This design was run with modified .lib files in place of the original ASAP7 PDK's. Gate delays, capacitances and power were changed (see the excerpt below), so these are not the results of the original ASAP7. The PDK's .lef, .gds and wire RC files are unchanged.

**src/rtl/serial_bcd_alu_n.sv**
```systemverilog
// Digit-serial BCD add/subtract unit, DIGITS digits per operand.
// Framed serial input, signed-magnitude serial output with valid strobe.
module serial_bcd_alu_n #(
  parameter int DIGITS = 4
) (
  input  logic clk,
  input  logic rst,
  input  logic en,
  input  logic in,
  output logic result,
  output logic out_valid,
  output logic busy,
  output logic err
);

  localparam int N_IN  = 1 + 8 * DIGITS;
  localparam int N_OUT = 1 + 4 * (DIGITS + 1);
  localparam int SW    = 4 * DIGITS;

  typedef enum logic [2:0] {
    IDLE, LOAD, CALC, FIX, SHIFT
  } state_t;

  state_t state, state_n;

  logic [N_IN-1:0]  frame;
  logic [N_OUT-1:0] res;
  logic [6:0]       cnt;
  logic             carry;
  logic             err_q;

  logic       op, bad, full, last_d, last_s;
  logic [3:0] a_d, b_d, opd, c_dig, f_dig;
  logic [4:0] c_sum, f_sum;
  logic       c_cy, f_cy;

  assign op     = frame[N_IN-1];
  assign a_d    = frame[SW+3:SW];
  assign b_d    = frame[3:0];
  assign full   = cnt == 7'(N_IN);
  assign last_d = cnt == 7'(DIGITS - 1);
  assign last_s = cnt == 7'(N_OUT - 1);

  always_comb begin
    bad = 1'b0;
    for (int k = 0; k < 2 * DIGITS; k++)
      if (frame[4*k +: 4] > 4'd9) bad = 1'b1;
  end

  // Subtract adds the nines' complement of B with carry-in 1.
  always_comb begin
    opd   = op ? 4'd9 - b_d : b_d;
    c_sum = {1'b0, a_d} + {1'b0, opd} + {4'b0, carry};
    c_cy  = c_sum > 5'd9;
    c_dig = c_cy ? 4'(c_sum - 5'd10) : c_sum[3:0];
    f_sum = 5'd9 - {1'b0, res[3:0]} + {4'b0, carry};
    f_cy  = f_sum > 5'd9;
    f_dig = f_cy ? 4'(f_sum - 5'd10) : f_sum[3:0];
  end

  always_ff @(posedge clk) begin
    if (rst) state <= IDLE;
    else     state <= state_n;
  end

  always_comb begin
    state_n = state;
    unique case (state)
      IDLE:  if (en) state_n = LOAD;
      LOAD:  if (!en) state_n = full ? CALC : IDLE;
      CALC: begin
        if (bad)
          state_n = IDLE;
        else if (last_d)
          state_n = (op && !c_cy) ? FIX : SHIFT;
      end
      FIX:   if (last_d) state_n = SHIFT;
      SHIFT: if (last_s) state_n = IDLE;
      default: state_n = IDLE;
    endcase
  end

  always_comb begin
    busy      = state == CALC || state == FIX ||
                state == SHIFT;
    out_valid = state == SHIFT;
    result    = out_valid & res[N_OUT-1];
    err       = err_q;
  end

  always_ff @(posedge clk) begin
    if (rst) begin
      frame <= '0;
      res   <= '0;
      cnt   <= '0;
      carry <= 1'b0;
      err_q <= 1'b0;
    end else begin
      err_q <= 1'b0;
      unique case (state)
        IDLE: begin
          if (en) begin
            frame <= {frame[N_IN-2:0], in};
            cnt   <= 7'd1;
          end
        end
        LOAD: begin
          if (en) begin
            if (!full) begin
              frame <= {frame[N_IN-2:0], in};
              cnt   <= cnt + 7'd1;
            end
          end else begin
            cnt <= '0;
            if (!full || bad) err_q <= 1'b1;
            if (full) carry <= op;
          end
        end
        CALC: begin
          if (bad) begin
            cnt <= '0;
          end else begin
            res[SW-1:0] <= SW'({c_dig, res[SW-1:0]} >> 4);
            frame <= {frame[N_IN-1:2*SW],
                      frame[2*SW-1:SW] >> 4,
                      frame[SW-1:0] >> 4};
            carry <= c_cy;
            cnt   <= cnt + 7'd1;
            if (last_d) begin
              cnt              <= '0;
              res[N_OUT-1]     <= op & ~c_cy;
              res[SW+3:SW]     <= {3'b0, ~op & c_cy};
              if (op) carry    <= 1'b1;
            end
          end
        end
        FIX: begin
          res[SW-1:0] <= SW'({f_dig, res[SW-1:0]} >> 4);
          carry <= f_cy;
          cnt   <= last_d ? 7'd0 : cnt + 7'd1;
        end
        SHIFT: begin
          res <= {res[N_OUT-2:0], 1'b0};
          cnt <= last_s ? 7'd0 : cnt + 7'd1;
        end
        default: cnt <= '0;
      endcase
    end
  end

endmodule

```
**config.mk**
```make
export PLATFORM = asap7
export DESIGN_NAME = serial_bcd_alu_n
export DESIGN_NICKNAME = d
export VERILOG_FILES = /design/src/rtl/serial_bcd_alu_n.sv
export SDC_FILE = /design/constraint.sdc
export NUM_CORES = 1
export LEC_CHECK = 0
export ABC_CLOCK_PERIOD_IN_PS = 1180
export BUFFER_PORTS_ARGS = -buffer_cell BUFx4_ASAP7_75t_R
export CORE_ASPECT_RATIO = 1.75
export CORE_MARGIN = 1
export CORE_UTILIZATION = 45
export CORNER = WC
export DETAILED_ROUTE_END_ITERATION = 8
export MAX_ROUTING_LAYER = M5
export PLACE_DENSITY = 0.71
export SETUP_SLACK_MARGIN = 40.0
export SYNTH_ARGS = -nofsm -noshare
export SYNTH_HDL_FRONTEND = slang
export SYNTH_SLANG_ARGS = --single-unit
export TNS_END_PERCENT = 1
export WC_NLDM_LIB_FILES = /design/modified/asap7sc7p5t_AO_RVT_SS_nldm_211120.lib /design/modified/asap7sc7p5t_INVBUF_RVT_SS_nldm_220122.lib /design/modified/asap7sc7p5t_OA_RVT_SS_nldm_211120.lib /design/modified/asap7sc7p5t_SIMPLE_RVT_SS_nldm_211120.lib /design/modified/asap7sc7p5t_SEQ_RVT_SS_nldm_220123.lib
```
**constraint.sdc**
```tcl
# times in ps, capacitances in fF
create_clock -name clk -period 1180 [get_ports clk]
set_clock_uncertainty 5 [all_clocks]
set_input_delay 354 -clock clk [delete_from_list [all_inputs] [get_ports clk]]
set_output_delay 354 -clock clk [all_outputs]
set_load 0.5 [all_outputs]
```
**asap7_excerpts/config.mk**
```make
# Excerpt of asap7/config.mk
# The design's config.mk overrides what is set with ?=.
export DONT_USE_CELLS          = *x1p*_ASAP7* *xp*_ASAP7*
export DONT_USE_CELLS          += SDF* ICG*
export IO_PLACER_H             ?= M4
export IO_PLACER_V             ?= M5
export MIN_ROUTING_LAYER       ?= M2
export MIN_CLK_ROUTING_LAYER   ?= M4
export MAX_ROUTING_LAYER       ?= M7
```
**asap7_excerpts/tech.lef**
```lef
# Excerpt of asap7/lef/asap7_tech_1x_201209.lef
LAYER M2
  TYPE ROUTING ;
  DIRECTION HORIZONTAL ;
  WIDTH 0.018 ;
  PITCH 0.045 0.036 ;
END M2
LAYER M3
  TYPE ROUTING ;
  DIRECTION VERTICAL ;
  PITCH 0.036 ;
  WIDTH 0.018 ;
END M3
LAYER M4
  TYPE ROUTING ;
  DIRECTION HORIZONTAL ;
  PITCH 0.048 ;
  WIDTH 0.024 ;
END M4
LAYER M5
  TYPE ROUTING ;
  DIRECTION VERTICAL ;
  PITCH 0.048 ;
  WIDTH 0.024 ;
END M5
LAYER M6
  TYPE ROUTING ;
  DIRECTION HORIZONTAL ;
  PITCH 0.064 ;
  WIDTH 0.032 ;
END M6
LAYER M7
  TYPE ROUTING ;
  DIRECTION VERTICAL ;
  PITCH 0.064 ;
  WIDTH 0.032 ;
  TYPE ROUTING ;
  DIRECTION VERTICAL ;
END M7
# Excerpt of asap7/lef/asap7sc7p5t_28_R_1x_220121a.lef
SITE asap7sc7p5t
  CLASS CORE ;
  SIZE 0.054 BY 0.270 ;
END asap7sc7p5t
```
**asap7_excerpts/setRC.tcl**
```tcl
# Excerpt of asap7/setRC.tcl
# kohm/um and fF/um, for estimates until the routed wires are extracted.
set_layer_rc -layer M2 -resistance 4.62311E-02 -capacitance 1.84542E-01
set_layer_rc -layer M3 -resistance 3.63251E-02 -capacitance 1.53955E-01
set_layer_rc -layer M4 -resistance 2.03083E-02 -capacitance 1.89434E-01
set_layer_rc -layer M5 -resistance 1.93005E-02 -capacitance 1.71593E-01
set_layer_rc -layer M6 -resistance 1.18619E-02 -capacitance 1.76146E-01
set_layer_rc -layer M7 -resistance 1.25311E-02 -capacitance 1.47030E-01
set_wire_rc -signal -resistance 3.23151E-02 -capacitance 1.73323E-01
set_wire_rc -clock -resistance 5.13971E-02 -capacitance 1.44549E-01
```
**asap7_excerpts/modified/cells.lib**
```liberty
/* Modified .lib (not the original ASAP7 values) */
/* Excerpt of the modified library that the flow read. Cells: for some kinds of gate, the type with
   the most total area after synthesis (run 1). Some cells of the worst setup path after synthesis
   (run 1) are included. Delay tables are given for some arcs of that path, cut to the rows and
   columns near its slews and loads. Where several tables fit an arc's edges, the slowest sets its
   delay; tables that set no delay on this path are left out. The other tables are samples, cut to
   their first index points. All files have the units and conditions of the first. Other cells,
   attributes and tables are omitted. */
/* /design/modified/asap7sc7p5t_AO_RVT_SS_nldm_211120.lib (modified) */
library (asap7sc7p5t_AO_RVT_SS_nldm_211120) {
  delay_model : table_lookup;
  capacitive_load_unit (1,ff);
  leakage_power_unit : "1pW";
  time_unit : "1ps";
  voltage_unit : "1V";
  input_threshold_pct_fall : 50;
  input_threshold_pct_rise : 50;
  nom_voltage : 0.63;
  output_threshold_pct_fall : 50;
  output_threshold_pct_rise : 50;
  slew_lower_threshold_pct_fall : 10;
  slew_lower_threshold_pct_rise : 10;
  slew_upper_threshold_pct_fall : 90;
  slew_upper_threshold_pct_rise : 90;
  lu_table_template (delay_template_7x7_x1) {
    variable_1 : input_net_transition;
    variable_2 : total_output_net_capacitance;
  }
  power_lut_template (power_template_7x7_x1) {
    variable_1 : input_transition_time;
    variable_2 : total_output_net_capacitance;
  }
  cell (AO32x1_ASAP7_75t_R) {
    area : 0.11664;
    pin (Y) {
      direction : output;
      function : "(A1 * A2 * A3) + (B1 * B2)";
      timing () {
        related_pin : "B1";
        timing_sense : positive_unate;
        timing_type : combinational;
        when : "(A1 * A2 * !A3 * B2)";
        cell_fall (delay_template_7x7_x1) {
          index_1 ("10, 20");
          index_2 ("0.72, 1.44");
          values ( \
            "54.0564, 60.5855", \
            "57.3717, 63.9148" \
          );
        }
      }
    }
    pin (A1) {
      direction : input;
      capacitance : 0.392262;
    }
    pin (A2) {
      direction : input;
      capacitance : 0.321597;
    }
    pin (A3) {
      direction : input;
      capacitance : 0.362169;
    }
    pin (B1) {
      direction : input;
      capacitance : 0.348929;
    }
    pin (B2) {
      direction : input;
      capacitance : 0.313399;
    }
  }
  cell (AOI211x1_ASAP7_75t_R) {
    area : 0.17496;
    leakage_power () {
      value : 1046.31;
    }
    pin (Y) {
      direction : output;
      function : "(!A1 * !B * !C) + (!A2 * !B * !C)";
      internal_power () {
        related_pin : "C";
        when : "(!A1 * !A2 * !B)";
        rise_power (power_template_7x7_x1) {
          index_1 ("5, 10");
          index_2 ("0.72, 1.44");
          values ( \
            "0.280892, 0.283901", \
            "0.275043, 0.278401" \
          );
        }
      }
    }
    pin (A1) {
      direction : input;
      capacitance : 0.639014;
    }
    pin (A2) {
      direction : input;
      capacitance : 0.708004;
    }
    pin (B) {
      direction : input;
      capacitance : 0.688897;
    }
    pin (C) {
      direction : input;
      capacitance : 0.759704;
    }
  }
}
/* /design/modified/asap7sc7p5t_INVBUF_RVT_SS_nldm_220122.lib (modified) */
library (asap7sc7p5t_INVBUF_RVT_SS_nldm_211120) {
  lu_table_template (delay_template_7x7_x1) {
    variable_1 : input_net_transition;
    variable_2 : total_output_net_capacitance;
  }
  cell (BUFx2_ASAP7_75t_R) {
    area : 0.0729;
    leakage_power () {
      value : 1508.72;
    }
    pin (Y) {
      direction : output;
      function : "A";
      timing () {
        related_pin : "A";
        timing_sense : positive_unate;
        timing_type : combinational;
        cell_rise (delay_template_7x7_x1) {
          index_1 ("20, 40");
          index_2 ("2.88, 5.76");
          values ( \
            "47.8317, 60.9823", \
            "57.1144, 70.2772" \
          );
        }
      }
    }
    pin (A) {
      direction : input;
      capacitance : 0.41533;
    }
  }
  cell (INVx1_ASAP7_75t_R) {
    area : 0.04374;
    leakage_power () {
      value : 424.295;
    }
    pin (Y) {
      direction : output;
      function : "!A";
      timing () {
        related_pin : "A";
        timing_sense : negative_unate;
        timing_type : combinational;
        cell_rise (delay_template_7x7_x1) {
          index_1 ("5, 10, 20");
          index_2 ("0.72, 1.44, 2.88");
          values ( \
            "12.42, 18.2791, 29.8484", \
            "14.6319, 20.5314, 32.1139", \
            "19.0125, 25.036, 36.6445" \
          );
        }
      }
    }
    pin (A) {
      direction : input;
      capacitance : 0.480376;
    }
  }
}
/* /design/modified/asap7sc7p5t_OA_RVT_SS_nldm_211120.lib (modified) */
library (asap7sc7p5t_OA_RVT_SS_nldm_211120) {
  lu_table_template (delay_template_7x7_x1) {
    variable_1 : input_net_transition;
    variable_2 : total_output_net_capacitance;
  }
  power_lut_template (power_template_7x7_x1) {
    variable_1 : input_transition_time;
    variable_2 : total_output_net_capacitance;
  }
  cell (OA211x2_ASAP7_75t_R) {
    area : 0.11664;
    leakage_power () {
      value : 2154.93;
    }
    pin (Y) {
      direction : output;
      function : "(A1 * B * C) + (A2 * B * C)";
      timing () {
        related_pin : "A2";
        timing_sense : positive_unate;
        timing_type : combinational;
        cell_fall (delay_template_7x7_x1) {
          index_1 ("20, 40");
          index_2 ("1.44, 2.88");
          values ( \
            "63.9924, 71.4359", \
            "71.0646, 78.5075" \
          );
        }
      }
      internal_power () {
        related_pin : "C";
        when : "(!A1 * A2 * B)";
        rise_power (power_template_7x7_x1) {
          index_1 ("5, 10, 20");
          index_2 ("1.44, 2.88, 5.76");
          values ( \
            "0.170161, 0.17462, 0.18096", \
            "0.169361, 0.173833, 0.180232", \
            "0.167952, 0.172779, 0.179089" \
          );
        }
      }
    }
    pin (A1) {
      direction : input;
      capacitance : 0.488719;
    }
    pin (A2) {
      direction : input;
      capacitance : 0.519915;
    }
    pin (B) {
      direction : input;
      capacitance : 0.394137;
    }
    pin (C) {
      direction : input;
      capacitance : 0.405168;
    }
  }
}
/* /design/modified/asap7sc7p5t_SIMPLE_RVT_SS_nldm_211120.lib (modified) */
library (asap7sc7p5t_SIMPLE_RVT_SS_nldm_211120) {
  lu_table_template (delay_template_7x7_x1) {
    variable_1 : input_net_transition;
    variable_2 : total_output_net_capacitance;
  }
  cell (AND2x2_ASAP7_75t_R) {
    area : 0.08748;
    leakage_power () {
      value : 1468;
    }
    pin (Y) {
      direction : output;
      function : "(A * B)";
      timing () {
        related_pin : "A";
        timing_sense : positive_unate;
        timing_type : combinational;
        cell_fall (delay_template_7x7_x1) {
          index_1 ("80, 160, 320");
          index_2 ("1.44, 2.88, 5.76");
          values ( \
            "81.1159, 88.5191, 100.767", \
            "105.419, 113.545, 126.462", \
            "138.244, 147.393, 161.513" \
          );
        }
      }
    }
    pin (A) {
      direction : input;
      capacitance : 0.55042;
    }
    pin (B) {
      direction : input;
      capacitance : 0.603177;
    }
  }
  cell (FAx1_ASAP7_75t_R) {
    area : 0.20412;
    leakage_power () {
      value : 2816.59;
    }
    pin (CON) {
      direction : output;
      function : "(!A * !B) + (!A * !CI) + (!B * !CI)";
    }
    pin (SN) {
      direction : output;
      function : "(A * B * !CI) + (A * !B * CI) + (!A * B * CI) + (!A * !B * !CI)";
    }
    pin (A) {
      direction : input;
      capacitance : 1.56372;
    }
    pin (B) {
      direction : input;
      capacitance : 1.71099;
    }
    pin (CI) {
      direction : input;
      capacitance : 1.29837;
    }
  }
  cell (MAJx2_ASAP7_75t_R) {
    area : 0.13122;
    pin (Y) {
      direction : output;
      function : "(A * B) + (A * C) + (B * C)";
      timing () {
        related_pin : "C";
        timing_sense : positive_unate;
        timing_type : combinational;
        when : "(!A * B)";
        cell_fall (delay_template_7x7_x1) {
          index_1 ("20, 40, 80");
          index_2 ("1.44, 2.88");
          values ( \
            "66.5456, 74.4899", \
            "74.3318, 82.2619", \
            "87.1737, 95.3707" \
          );
        }
      }
    }
    pin (A) {
      direction : input;
      capacitance : 0.516968;
    }
    pin (B) {
      direction : input;
      capacitance : 0.972994;
    }
    pin (C) {
      direction : input;
      capacitance : 0.820838;
    }
  }
  cell (NAND2x1_ASAP7_75t_R) {
    area : 0.08748;
    leakage_power () {
      value : 1162.69;
    }
    pin (Y) {
      direction : output;
      function : "(!A) + (!B)";
      timing () {
        related_pin : "B";
        timing_sense : negative_unate;
        timing_type : combinational;
        cell_fall (delay_template_7x7_x1) {
          index_1 ("80, 160, 320");
          index_2 ("0.72, 1.44");
          values ( \
            "25.039, 32.7105", \
            "31.4939, 42.2153", \
            "38.4615, 53.0783" \
          );
        }
      }
    }
    pin (A) {
      direction : input;
      capacitance : 0.850907;
    }
    pin (B) {
      direction : input;
      capacitance : 0.850488;
    }
  }
  cell (NOR2x1_ASAP7_75t_R) {
    area : 0.08748;
    leakage_power () {
      value : 1501.31;
    }
    pin (Y) {
      direction : output;
      function : "(!A * !B)";
      timing () {
        related_pin : "A";
        timing_sense : negative_unate;
        timing_type : combinational;
        cell_rise (delay_template_7x7_x1) {
          index_1 ("5, 10");
          index_2 ("0.72, 1.44, 2.88");
          values ( \
            "17.7098, 23.6154, 35.2977", \
            "19.7825, 25.732, 37.4623" \
          );
        }
      }
    }
    pin (A) {
      direction : input;
      capacitance : 0.855587;
    }
    pin (B) {
      direction : input;
      capacitance : 0.869645;
    }
  }
  cell (OR2x2_ASAP7_75t_R) {
    area : 0.08748;
    leakage_power () {
      value : 2249.83;
    }
    pin (Y) {
      direction : output;
      function : "(A) + (B)";
      timing () {
        related_pin : "A";
        timing_sense : positive_unate;
        timing_type : combinational;
        cell_rise (delay_template_7x7_x1) {
          index_1 ("5, 10");
          index_2 ("1.44, 2.88");
          values ( \
            "24.6494, 29.6633", \
            "26.4287, 31.4379" \
          );
        }
      }
    }
    pin (A) {
      direction : input;
      capacitance : 0.435191;
    }
    pin (B) {
      direction : input;
      capacitance : 0.447875;
    }
  }
  cell (XNOR2x2_ASAP7_75t_R) {
    area : 0.16038;
    leakage_power () {
      value : 3542.36;
    }
    pin (Y) {
      direction : output;
      function : "(A * B) + (!A * !B)";
      timing () {
        related_pin : "A";
        timing_sense : negative_unate;
        timing_type : combinational;
        when : "!B";
        cell_fall (delay_template_7x7_x1) {
          index_1 ("40, 80");
          index_2 ("1.44, 2.88");
          values ( \
            "78.8974, 85.9549", \
            "90.088, 97.1908" \
          );
        }
      }
    }
    pin (A) {
      direction : input;
      capacitance : 0.902191;
    }
    pin (B) {
      direction : input;
      capacitance : 0.858791;
    }
  }
}
/* /design/modified/asap7sc7p5t_SEQ_RVT_SS_nldm_220123.lib (modified) */
library (asap7sc7p5t_SEQ_RVT_SS_nldm_220123) {
  lu_table_template (delay_template_7x7) {
    variable_1 : input_net_transition;
    variable_2 : total_output_net_capacitance;
  }
  power_lut_template (passive_power_template_7x1) {
    variable_1 : input_transition_time;
  }
  cell (DFFHQNx1_ASAP7_75t_R) {
    area : 0.2916;
    leakage_power () {
      value : 1857.46;
    }
    pin (QN) {
      direction : output;
      function : "IQN";
      timing () {
        related_pin : "CLK";
        timing_sense : non_unate;
        timing_type : rising_edge;
        cell_rise (delay_template_7x7) {
          index_1 ("5, 10, 20");
          index_2 ("0.72, 1.44");
          values ( \
            "92.3173, 102.556", \
            "94.7387, 104.971", \
            "99.6701, 109.896" \
          );
        }
      }
    }
    pin (CLK) {
      direction : input;
      capacitance : 0.495768;
      internal_power () {
        when : "(!D * !QN)";
        fall_power (passive_power_template_7x1) {
          index_1 ("5, 10, 20");
          values ( \
            "0.419711, 0.417755, 0.413945" \
          );
        }
      }
    }
    pin (D) {
      direction : input;
      capacitance : 0.582446;
    }
    ff (IQN,IQNN) {
      clocked_on : "CLK";
      next_state : "!D";
    }
  }
}
```
# results with the modified .lib
# Cells and area after synthesis (run 1), for the excerpt's cell types
# synth_cell_usage
cell_type	n	total_area_um2
DFFHQNx1	66	19.246
AOI211x1	41	7.173
OA211x2	50	5.832
OR2x2	34	2.974
NAND2x1	27	2.362
BUFx2	23	1.677
INVx1	33	1.443
AND2x2	15	1.312
XNOR2x2	5	0.802
FAx1	3	0.612
AO32x1	4	0.467
NOR2x1	5	0.437
MAJx2	1	0.131
other types (30)	144	17.248
all cells	451	61.717

# Cell delays on the worst setup path before layout (run 1)
# OpenSTA, ideal clock, no wires.
# synth_launch
path_kind	reg2reg
launch_clk_at_ps	0.0
# synth_path_arcs
cell_type	arc	edges	input_transition_ps	load_fF	cell_delay_ps	t_out_ps
DFFHQNx1	CLK -> QN	rise -> rise	0.0	0.42	85.6	85.6
BUFx2	A -> Y	rise -> rise	31.4	3.93	57.9	143.5
XNOR2x2	A -> Y	rise -> fall	46.2	1.30	79.9	223.4
FAx1	CI -> CON	fall -> rise	23.8	2.62	84.8	308.2
NAND2x1	B -> Y	rise -> fall	171.4	0.82	33.5	341.7
MAJx2	C -> Y	fall -> fall	45.8	0.35	70.2	411.8
AO32x1	B1 -> Y	fall -> fall	19.9	0.89	58.9	470.8
AOI21x1	B -> Y	fall -> rise	25.6	1.29	30.9	501.6
FAx1	CI -> SN	rise -> fall	39.8	2.79	188.6	690.3
AND2x2	A -> Y	fall -> fall	140.8	1.37	99.2	789.4
OA211x2	A2 -> Y	fall -> fall	30.5	0.85	64.7	854.1
NAND2x1	B -> Y	fall -> rise	26.2	0.68	21.1	875.2
AND4x1	A -> Y	rise -> rise	27.2	0.74	66.8	942.0
AOI21x1	A2 -> Y	rise -> fall	34.9	0.58	20.8	962.9
# synth_path_end
arrival_ps	962.9
t_required_ps	1160.4
slack_ps	197.6

# results with the modified .lib
==> impl_metrics.csv, run 1 <==
group,metric,value,unit
run_status,status,"finished, final reports clean",
yosys,yosys_register_bits,66,
clock_network,cts_made_buffers,9,
route,avgRoutedWirePerCell,2.04,um
critical_path,rrSetupSlack,119,ps
floorplan,fp.dieH,17.5,um
route,drt-total-wl,1130,um
clock_network,h-tree-depth,3,
global_route,grt_max_degree,29,
power_and_ir_drop,p_per_area,4870,mW/mm^2
yosys,syn_inst,451,
clock_network,clkSlewWorstSetupHoldPaths,52,ps
sta,worst_pin_slew,247,ps
cells_and_area,layout_commonest_cell,"DFFHQNx1",
clock_network,clk_latency,132,ps
sta,drv_slew,0,
power_and_ir_drop,leakagePower,581,nW
clock_network,post-cts-setup-buffer-count,0,
critical_path,arrival,1185,ps
yosys,synthesis.area,61.7,sq um
route,dr_total_vias,4057,
cells_and_area,nFillCells,672,
cells_and_area,syn_to_final_growth,4.75,%
floorplan,rows,57,
yosys,avgSynthCellArea,0.137,sq um
clock_network,cts_buffer_depth,2,
floorplan,die_area,190,sq um
clock_network,cts_root_buffer,"BUFx4",
clock_network,post_cts_resized,0,
yosys,synth_fp_nets,458,
sta,relSlewSlack,22.9,%
global_route,grt_first_pass_wirelength,1840,um
placement,routabilityCongestion,0.604,
critical_path,setup.worst_path.end_class,"flop",
cells_and_area,fin_cells,554,
yosys,ys_warn_count,1,
route,ant_nets,0,
critical_path,path_class,"flop to flop",
floorplan,start_util,45.6,%
sta,rsz0062_at_grt,"no",
yosys,yosysSeqAreaShare,31.2,%
placement,portBuffers,7,
global_route,track_usage,9.73,%
route,viasPerCell,7.32,
sta,fin_tns_setup,0,ps
sta,fin_crit,1061,ps
power_and_ir_drop,irDropWorstVdd,1320,uV
yosys,synthFlopType,"DFFHQNx1",
floorplan,ios,8,
sta,finalCritPeriodShare,89.9,%
critical_path,cp-start-kind,"flop",
global_route,overflow,0,
critical_path,crit_path_max_fanout,6,
sta,hold_viol_final,0,
floorplan,design.core.area,135,sq um
route,first_pass_iters,4,
cells_and_area,nets,442,
global_route,first_global_vias,3807,
yosys,synth_cell_types,43,
placement,hpwlAfterDp,815,um
cells_and_area,diodes,0,
clock_network,postCtsHoldBufs,0,
cells_and_area,final_cell_mix,"66 x DFFHQNx1, 50 x OA211x2, 41 x AOI211x1, 34 x OR2x2, 32 x INVx1",
floorplan,die_w,10.9,um
worst_hold_path,hold_path.class,"flop to flop",
route,remaining_drc_errors,0,
critical_path,required,1304,ps
flow_run,drv_cap,0,
route,drt_iter0_drc,180,
sta,clock.fmax,942,MHz
clock_network,cts_tree,"done",
clock_network,cts.sinks,66,
sta,setup_viol,0,
yosys,async_flop_share,0,%
placement,dp.cells,538,
cells_and_area,drive_gt1_share,37.7,%
[where the power goes]
part           total (mW)  switching (mW)  internal (mW)
clock network      0.0396          0.0231         0.0165
logic               0.174          0.0754         0.0982
registers           0.101          0.0228         0.0780
total               0.315           0.121          0.193
[sequential cells by signal, indices dropped and copies added (netlist names)]
signal,flops
state,3
cnt,7
frame,33
carry,1
res,21
err,1
[cell type report]
cell class / count / area [sq um] / area share (%)
clock buffer: 9 / 0.919 / 1.42
multi-input combinational: 312 / 36.8 / 57.0
sequential: 66 / 19.2 / 29.8
inverter: 33 / 1.46 / 2.26
timing repair buffer: 13 / 1.24 / 1.92
clock inverter: 7 / 1.62 / 2.50
tap: 114 / 3.32 / 5.14
[metal layers]
layer | wire (um) | GRT usage (%) | share of wire [%]
M7 | 0 | - | 0
M3 | 664 | 17.6 | 59
M2 | 387 | 14.1 | 34
M5 | 28 | 2.40 | 2.5
M6 | 0 | - | 0
M4 | 50 | 1.85 | 4.4
[critical path, stage by stage (launching register included)]
cell,delay [ps]
DFFHQNx1,155
XNOR2x2,96
FAx1,92
NAND2x1,35
MAJx2,71
AO32x1,63
AOI21x1,33
FAx1,209
AND2x2,121
OA211x2,68
NAND2x1,22
AND4x1,69
AOI21x1,22
[cells in the mapped netlist, types with 3 or more instances]
master,count,share of area (%)
OR2x2,34,4.8
OA21x2,6,0.99
AOI22x1,3,0.71
AO32x1,4,0.76
AOI211x1,41,12
BUFx6f,6,1.4
DFFHQNx1,66,31
BUFx4f,3,0.57
AOI21x1,8,1.5
FAx1,3,0.99
BUFx2,23,2.7
BUFx12f,3,1.3
AND2x4,8,1.9
XNOR2x2,5,1.3
AO21x1,30,4.3
AND2x2,15,2.1
OR4x1,10,1.7
OAI22x1,12,2.8
OA211x2,50,9.4
OR3x1,9,1.3
AND3x1,10,1.4
NAND2x1,27,3.8
AND4x2,3,0.57
NOR2x1,5,0.71
INVx1,33,2.3
OAI21x1,5,0.94
AND4x1,5,0.83
OA31x2,3,1.1
[worst paths after layout]
kind | end | depth (start not counted) | start
worst max-delay path | res[14]$_SDFFE_PP0P_ | 12 | frame[32]$_SDFFE_PP0P_
worst min-delay path | res[20]$_SDFFE_PP0P_ | 1 | res[20]$_SDFFE_PP0P_
worst max register to register | res[14]$_SDFFE_PP0P_ | 12 | frame[32]$_SDFFE_PP0P_
worst min register to register | res[20]$_SDFFE_PP0P_ | 1 | res[20]$_SDFFE_PP0P_
[kinds of logic after synthesis]
logic type | after synthesis | share of synthesized area (%)
AOI/OAI and AO/OA | 170 | 36.2
xor gates and xnor gates | 6 | 1.56
adders and majority gates | 4 | 1.20
buffers and inverters | 73 | 9.12
DFF | 66 | 31.2
and+or+nand+nor | 132 | 20.7
[per-stage QoR]
step           utilization [%]  hold WS (ps)  setup WS (ps)  area, sq um  power [mW]
2_1_floorplan                -           109            198         61.7       0.272
3_3_place_gp              45.9           115            177         62.1       0.274
5_1_grt                   47.7           118           74.1         64.6       0.326
3_5_place_dp              45.9           115            134         62.1       0.276
4_1_cts                   47.7           116            124         64.6       0.315
6_report                  47.7           115            119         64.6       0.315
Note: power is estimated with default switching activity, not from simulation.
==> run 2: changes to the inputs <==
--- a/config.mk
+++ b/config.mk
@@ -9,11 +9,11 @@
 export BUFFER_PORTS_ARGS = -buffer_cell BUFx4_ASAP7_75t_R
 export CORE_ASPECT_RATIO = 1.75
 export CORE_MARGIN = 1
-export CORE_UTILIZATION = 45
+export CORE_UTILIZATION = 60
 export CORNER = WC
 export DETAILED_ROUTE_END_ITERATION = 8
 export MAX_ROUTING_LAYER = M5
-export PLACE_DENSITY = 0.71
+export PLACE_DENSITY = 0.87
 export SETUP_SLACK_MARGIN = 40.0
 export SYNTH_ARGS = -nofsm -noshare
 export SYNTH_HDL_FRONTEND = slang
# results with the modified .lib
==> run 2 against run 1 <==
  * Wire length is 2.5% lower
  * Sequential share of layout area is 0.56 points higher
  * Flip-flop and latch count stayed put
  * Hold slack worse by 1.4 ps
  * Largest cell class unchanged
==> impl_metrics.csv, run 2 (same netlist as run 1, synthesis figures left out) <==
group,metric,value,unit
run_status,status,"finished, final reports clean",
power_and_ir_drop,p_per_area,4970,mW/mm^2
critical_path,arrival,1182,ps
clock_network,cts_root_buffer,"BUFx4",
sta,layout_setup_ws,123,ps
sta,clock.fmax,946,MHz
flow_run,drv_cap,0,
route,drt_iter0_drc,128,
sta,fin_crit,1057,ps
sta,relSlewSlack,11.6,%
cells_and_area,fin_util,63.0,%
clock_network,h-tree-depth,3,
sta,finalCritPeriodShare,89.6,%
worst_hold_path,hold_end,"res[20]$_SDFFE_PP0P_",
critical_path,r2r-end,"res[14]$_SDFFE_PP0P_",
clock_network,post_cts_resized,0,
global_route,first_global_vias,3915,
placement,dp.cells,521,
route,routedLengthm2,356,um
cells_and_area,fin_cells,537,
route,viasPerCell,7.64,
floorplan,ios,8,
sta,worst_pin_slew,283,ps
floorplan,design.core.area,101,sq um
cells_and_area,nets,441,
route,m3_length,664,um
clock_network,clk_latency,128,ps
global_route,grt_max_degree,50,
route,drt-total-wl,1100,um
critical_path,reg2reg_depth,12,
worst_hold_path,min_from,"res[20]$_SDFFE_PP0P_",
power_and_ir_drop,leakagePower,582,nW
cells_and_area,diodes,0,
critical_path,path_class,"flop to flop",
cells_and_area,regMostFlops,"frame",
worst_hold_path,min_path_cells,1,
route,remaining_drc_errors,0,
cells_and_area,largest_register_ffs,33,
floorplan,die_area,149,sq um
sta,fin_tns_setup,0,ps
cells_and_area,layout_commonest_cell,"DFFHQNx1",
route,route.m4.wl,51,um
sta,hold_viol_final,0,
clock_network,cts_buffer_depth,2,
worst_hold_path,hold_path.class,"flop to flop",
cells_and_area,final_cell_mix,"66 x DFFHQNx1, 50 x OA211x2, 41 x AOI211x1, 34 x OR2x2, 32 x INVx1",
route,avgRoutedWirePerCell,2.05,um
critical_path,worstReg2RegStart,"frame[32]$_SDFFE_PP0P_",
floorplan,die_w,9.67,um
route,dr_total_vias,4105,
cells_and_area,drive_gt1_share,37.6,%
sta,drv_slew,0,
cells_and_area,largestRegisters,"frame (33), res (21), cnt (7)",
sta,rsz0062_at_grt,"no",
critical_path,rrSetupSlack,123,ps
critical_path,crit_path_max_fanout,6,
route,top_layer_used,"M5",
clock_network,cts_made_buffers,9,
clock_network,cts_tree,"done",
placement,hpwlAfterDp,767,um
floorplan,start_util,61.3,%
clock_network,postCtsHoldBufs,0,
clock_network,clkSlewWorstSetupHoldPaths,49,ps
global_route,overflow,0,
floorplan,rows,49,
global_route,track_usage,12.4,%
placement,portBuffers,7,
clock_network,post-cts-setup-buffer-count,0,
sta,setup_viol,0,
cells_and_area,nFillCells,533,
critical_path,required,1305,ps
placement,pre_cts_slack,132,ps
floorplan,fp.dieH,15.4,um
clock_network,cts.sinks,66,
critical_path,setup.worst_path.end_class,"flop",
power_and_ir_drop,irDropWorstVdd,1300,uV
global_route,grt_first_pass_wirelength,1810,um
cells_and_area,syn_to_final_growth,2.81,%
route,ant_nets,0,
critical_path,cp-start-kind,"flop",
route,first_pass_iters,4,
placement,routabilityCongestion,0.614,
run 2: changes by cell type in the layout (fill, tap and decap cells not counted):
cell and change:
BUFx10 +1, BUFx3 +1, CKINVDCx5p33 -1, CKINVDCx6p67 -2
run 2: per-layer routing:
layer  global-route usage, %  vias to the layer above
M3                      22.1                      165
M5                      2.90                        0
M4                      2.27                       32
M1                         -                     1611
M2                      17.9                     2297
M7                         -                        -
M6                         -                        0
run 2: how the worst max path moves through the flow:
stage                     slack (ps)              endpoint                   start
after floorplan                  198  res[14]$_SDFFE_PP0P_  frame[32]$_SDFFE_PP0P_
after global placement           178    carry$_SDFFE_PP0P_  frame[32]$_SDFFE_PP0P_
after detailed placement         132  res[14]$_SDFFE_PP0P_  frame[32]$_SDFFE_PP0P_
after CTS                        129  res[14]$_SDFFE_PP0P_  frame[32]$_SDFFE_PP0P_
after global routing              91  res[14]$_SDFFE_PP0P_  frame[32]$_SDFFE_PP0P_
final                            123  res[14]$_SDFFE_PP0P_  frame[32]$_SDFFE_PP0P_
run 2: metrics by stage:
step / power, mW / instance area, sq um / hold WS, ps
after CTS: 0.315 / 63.5 / 114
final: 0.316 / 63.5 / 114
after global placement: 0.272 / 61.6 / 114
after detailed placement: 0.275 / 61.6 / 112
after global routing: 0.326 / 63.5 / 116
after floorplan: 0.272 / 61.7 / 109
run 2: final cells by class:
cell class,count,area [sq um],area share (%)
clock buffer,12,1.30,2.05
timing repair buffer,12,1.15,1.82
clock inverter,4,0.598,0.942
sequential,66,19.2,30.3
inverter,33,1.46,2.30
multi-input combinational,312,36.8,58.1
tap,98,2.86,4.50
run 2: report_power, final:
group          switching (mW)  internal, mW  leakage, nW  total [mW]
Clock                  0.0203        0.0202         21.4      0.0405
Sequential             0.0224        0.0780          104       0.100
Combinational          0.0757        0.0984          457       0.175
run 2: worst max-delay path: stages (launching register included):
cell      delay (ps)
DFFHQNx1         154
XNOR2x2           96
FAx1              91
NAND2x1           35
MAJx2             72
AO32x1            66
AOI21x1           36
FAx1             207
AND2x2           119
OA211x2           67
NAND2x1           22
AND4x1            68
AOI21x1           21
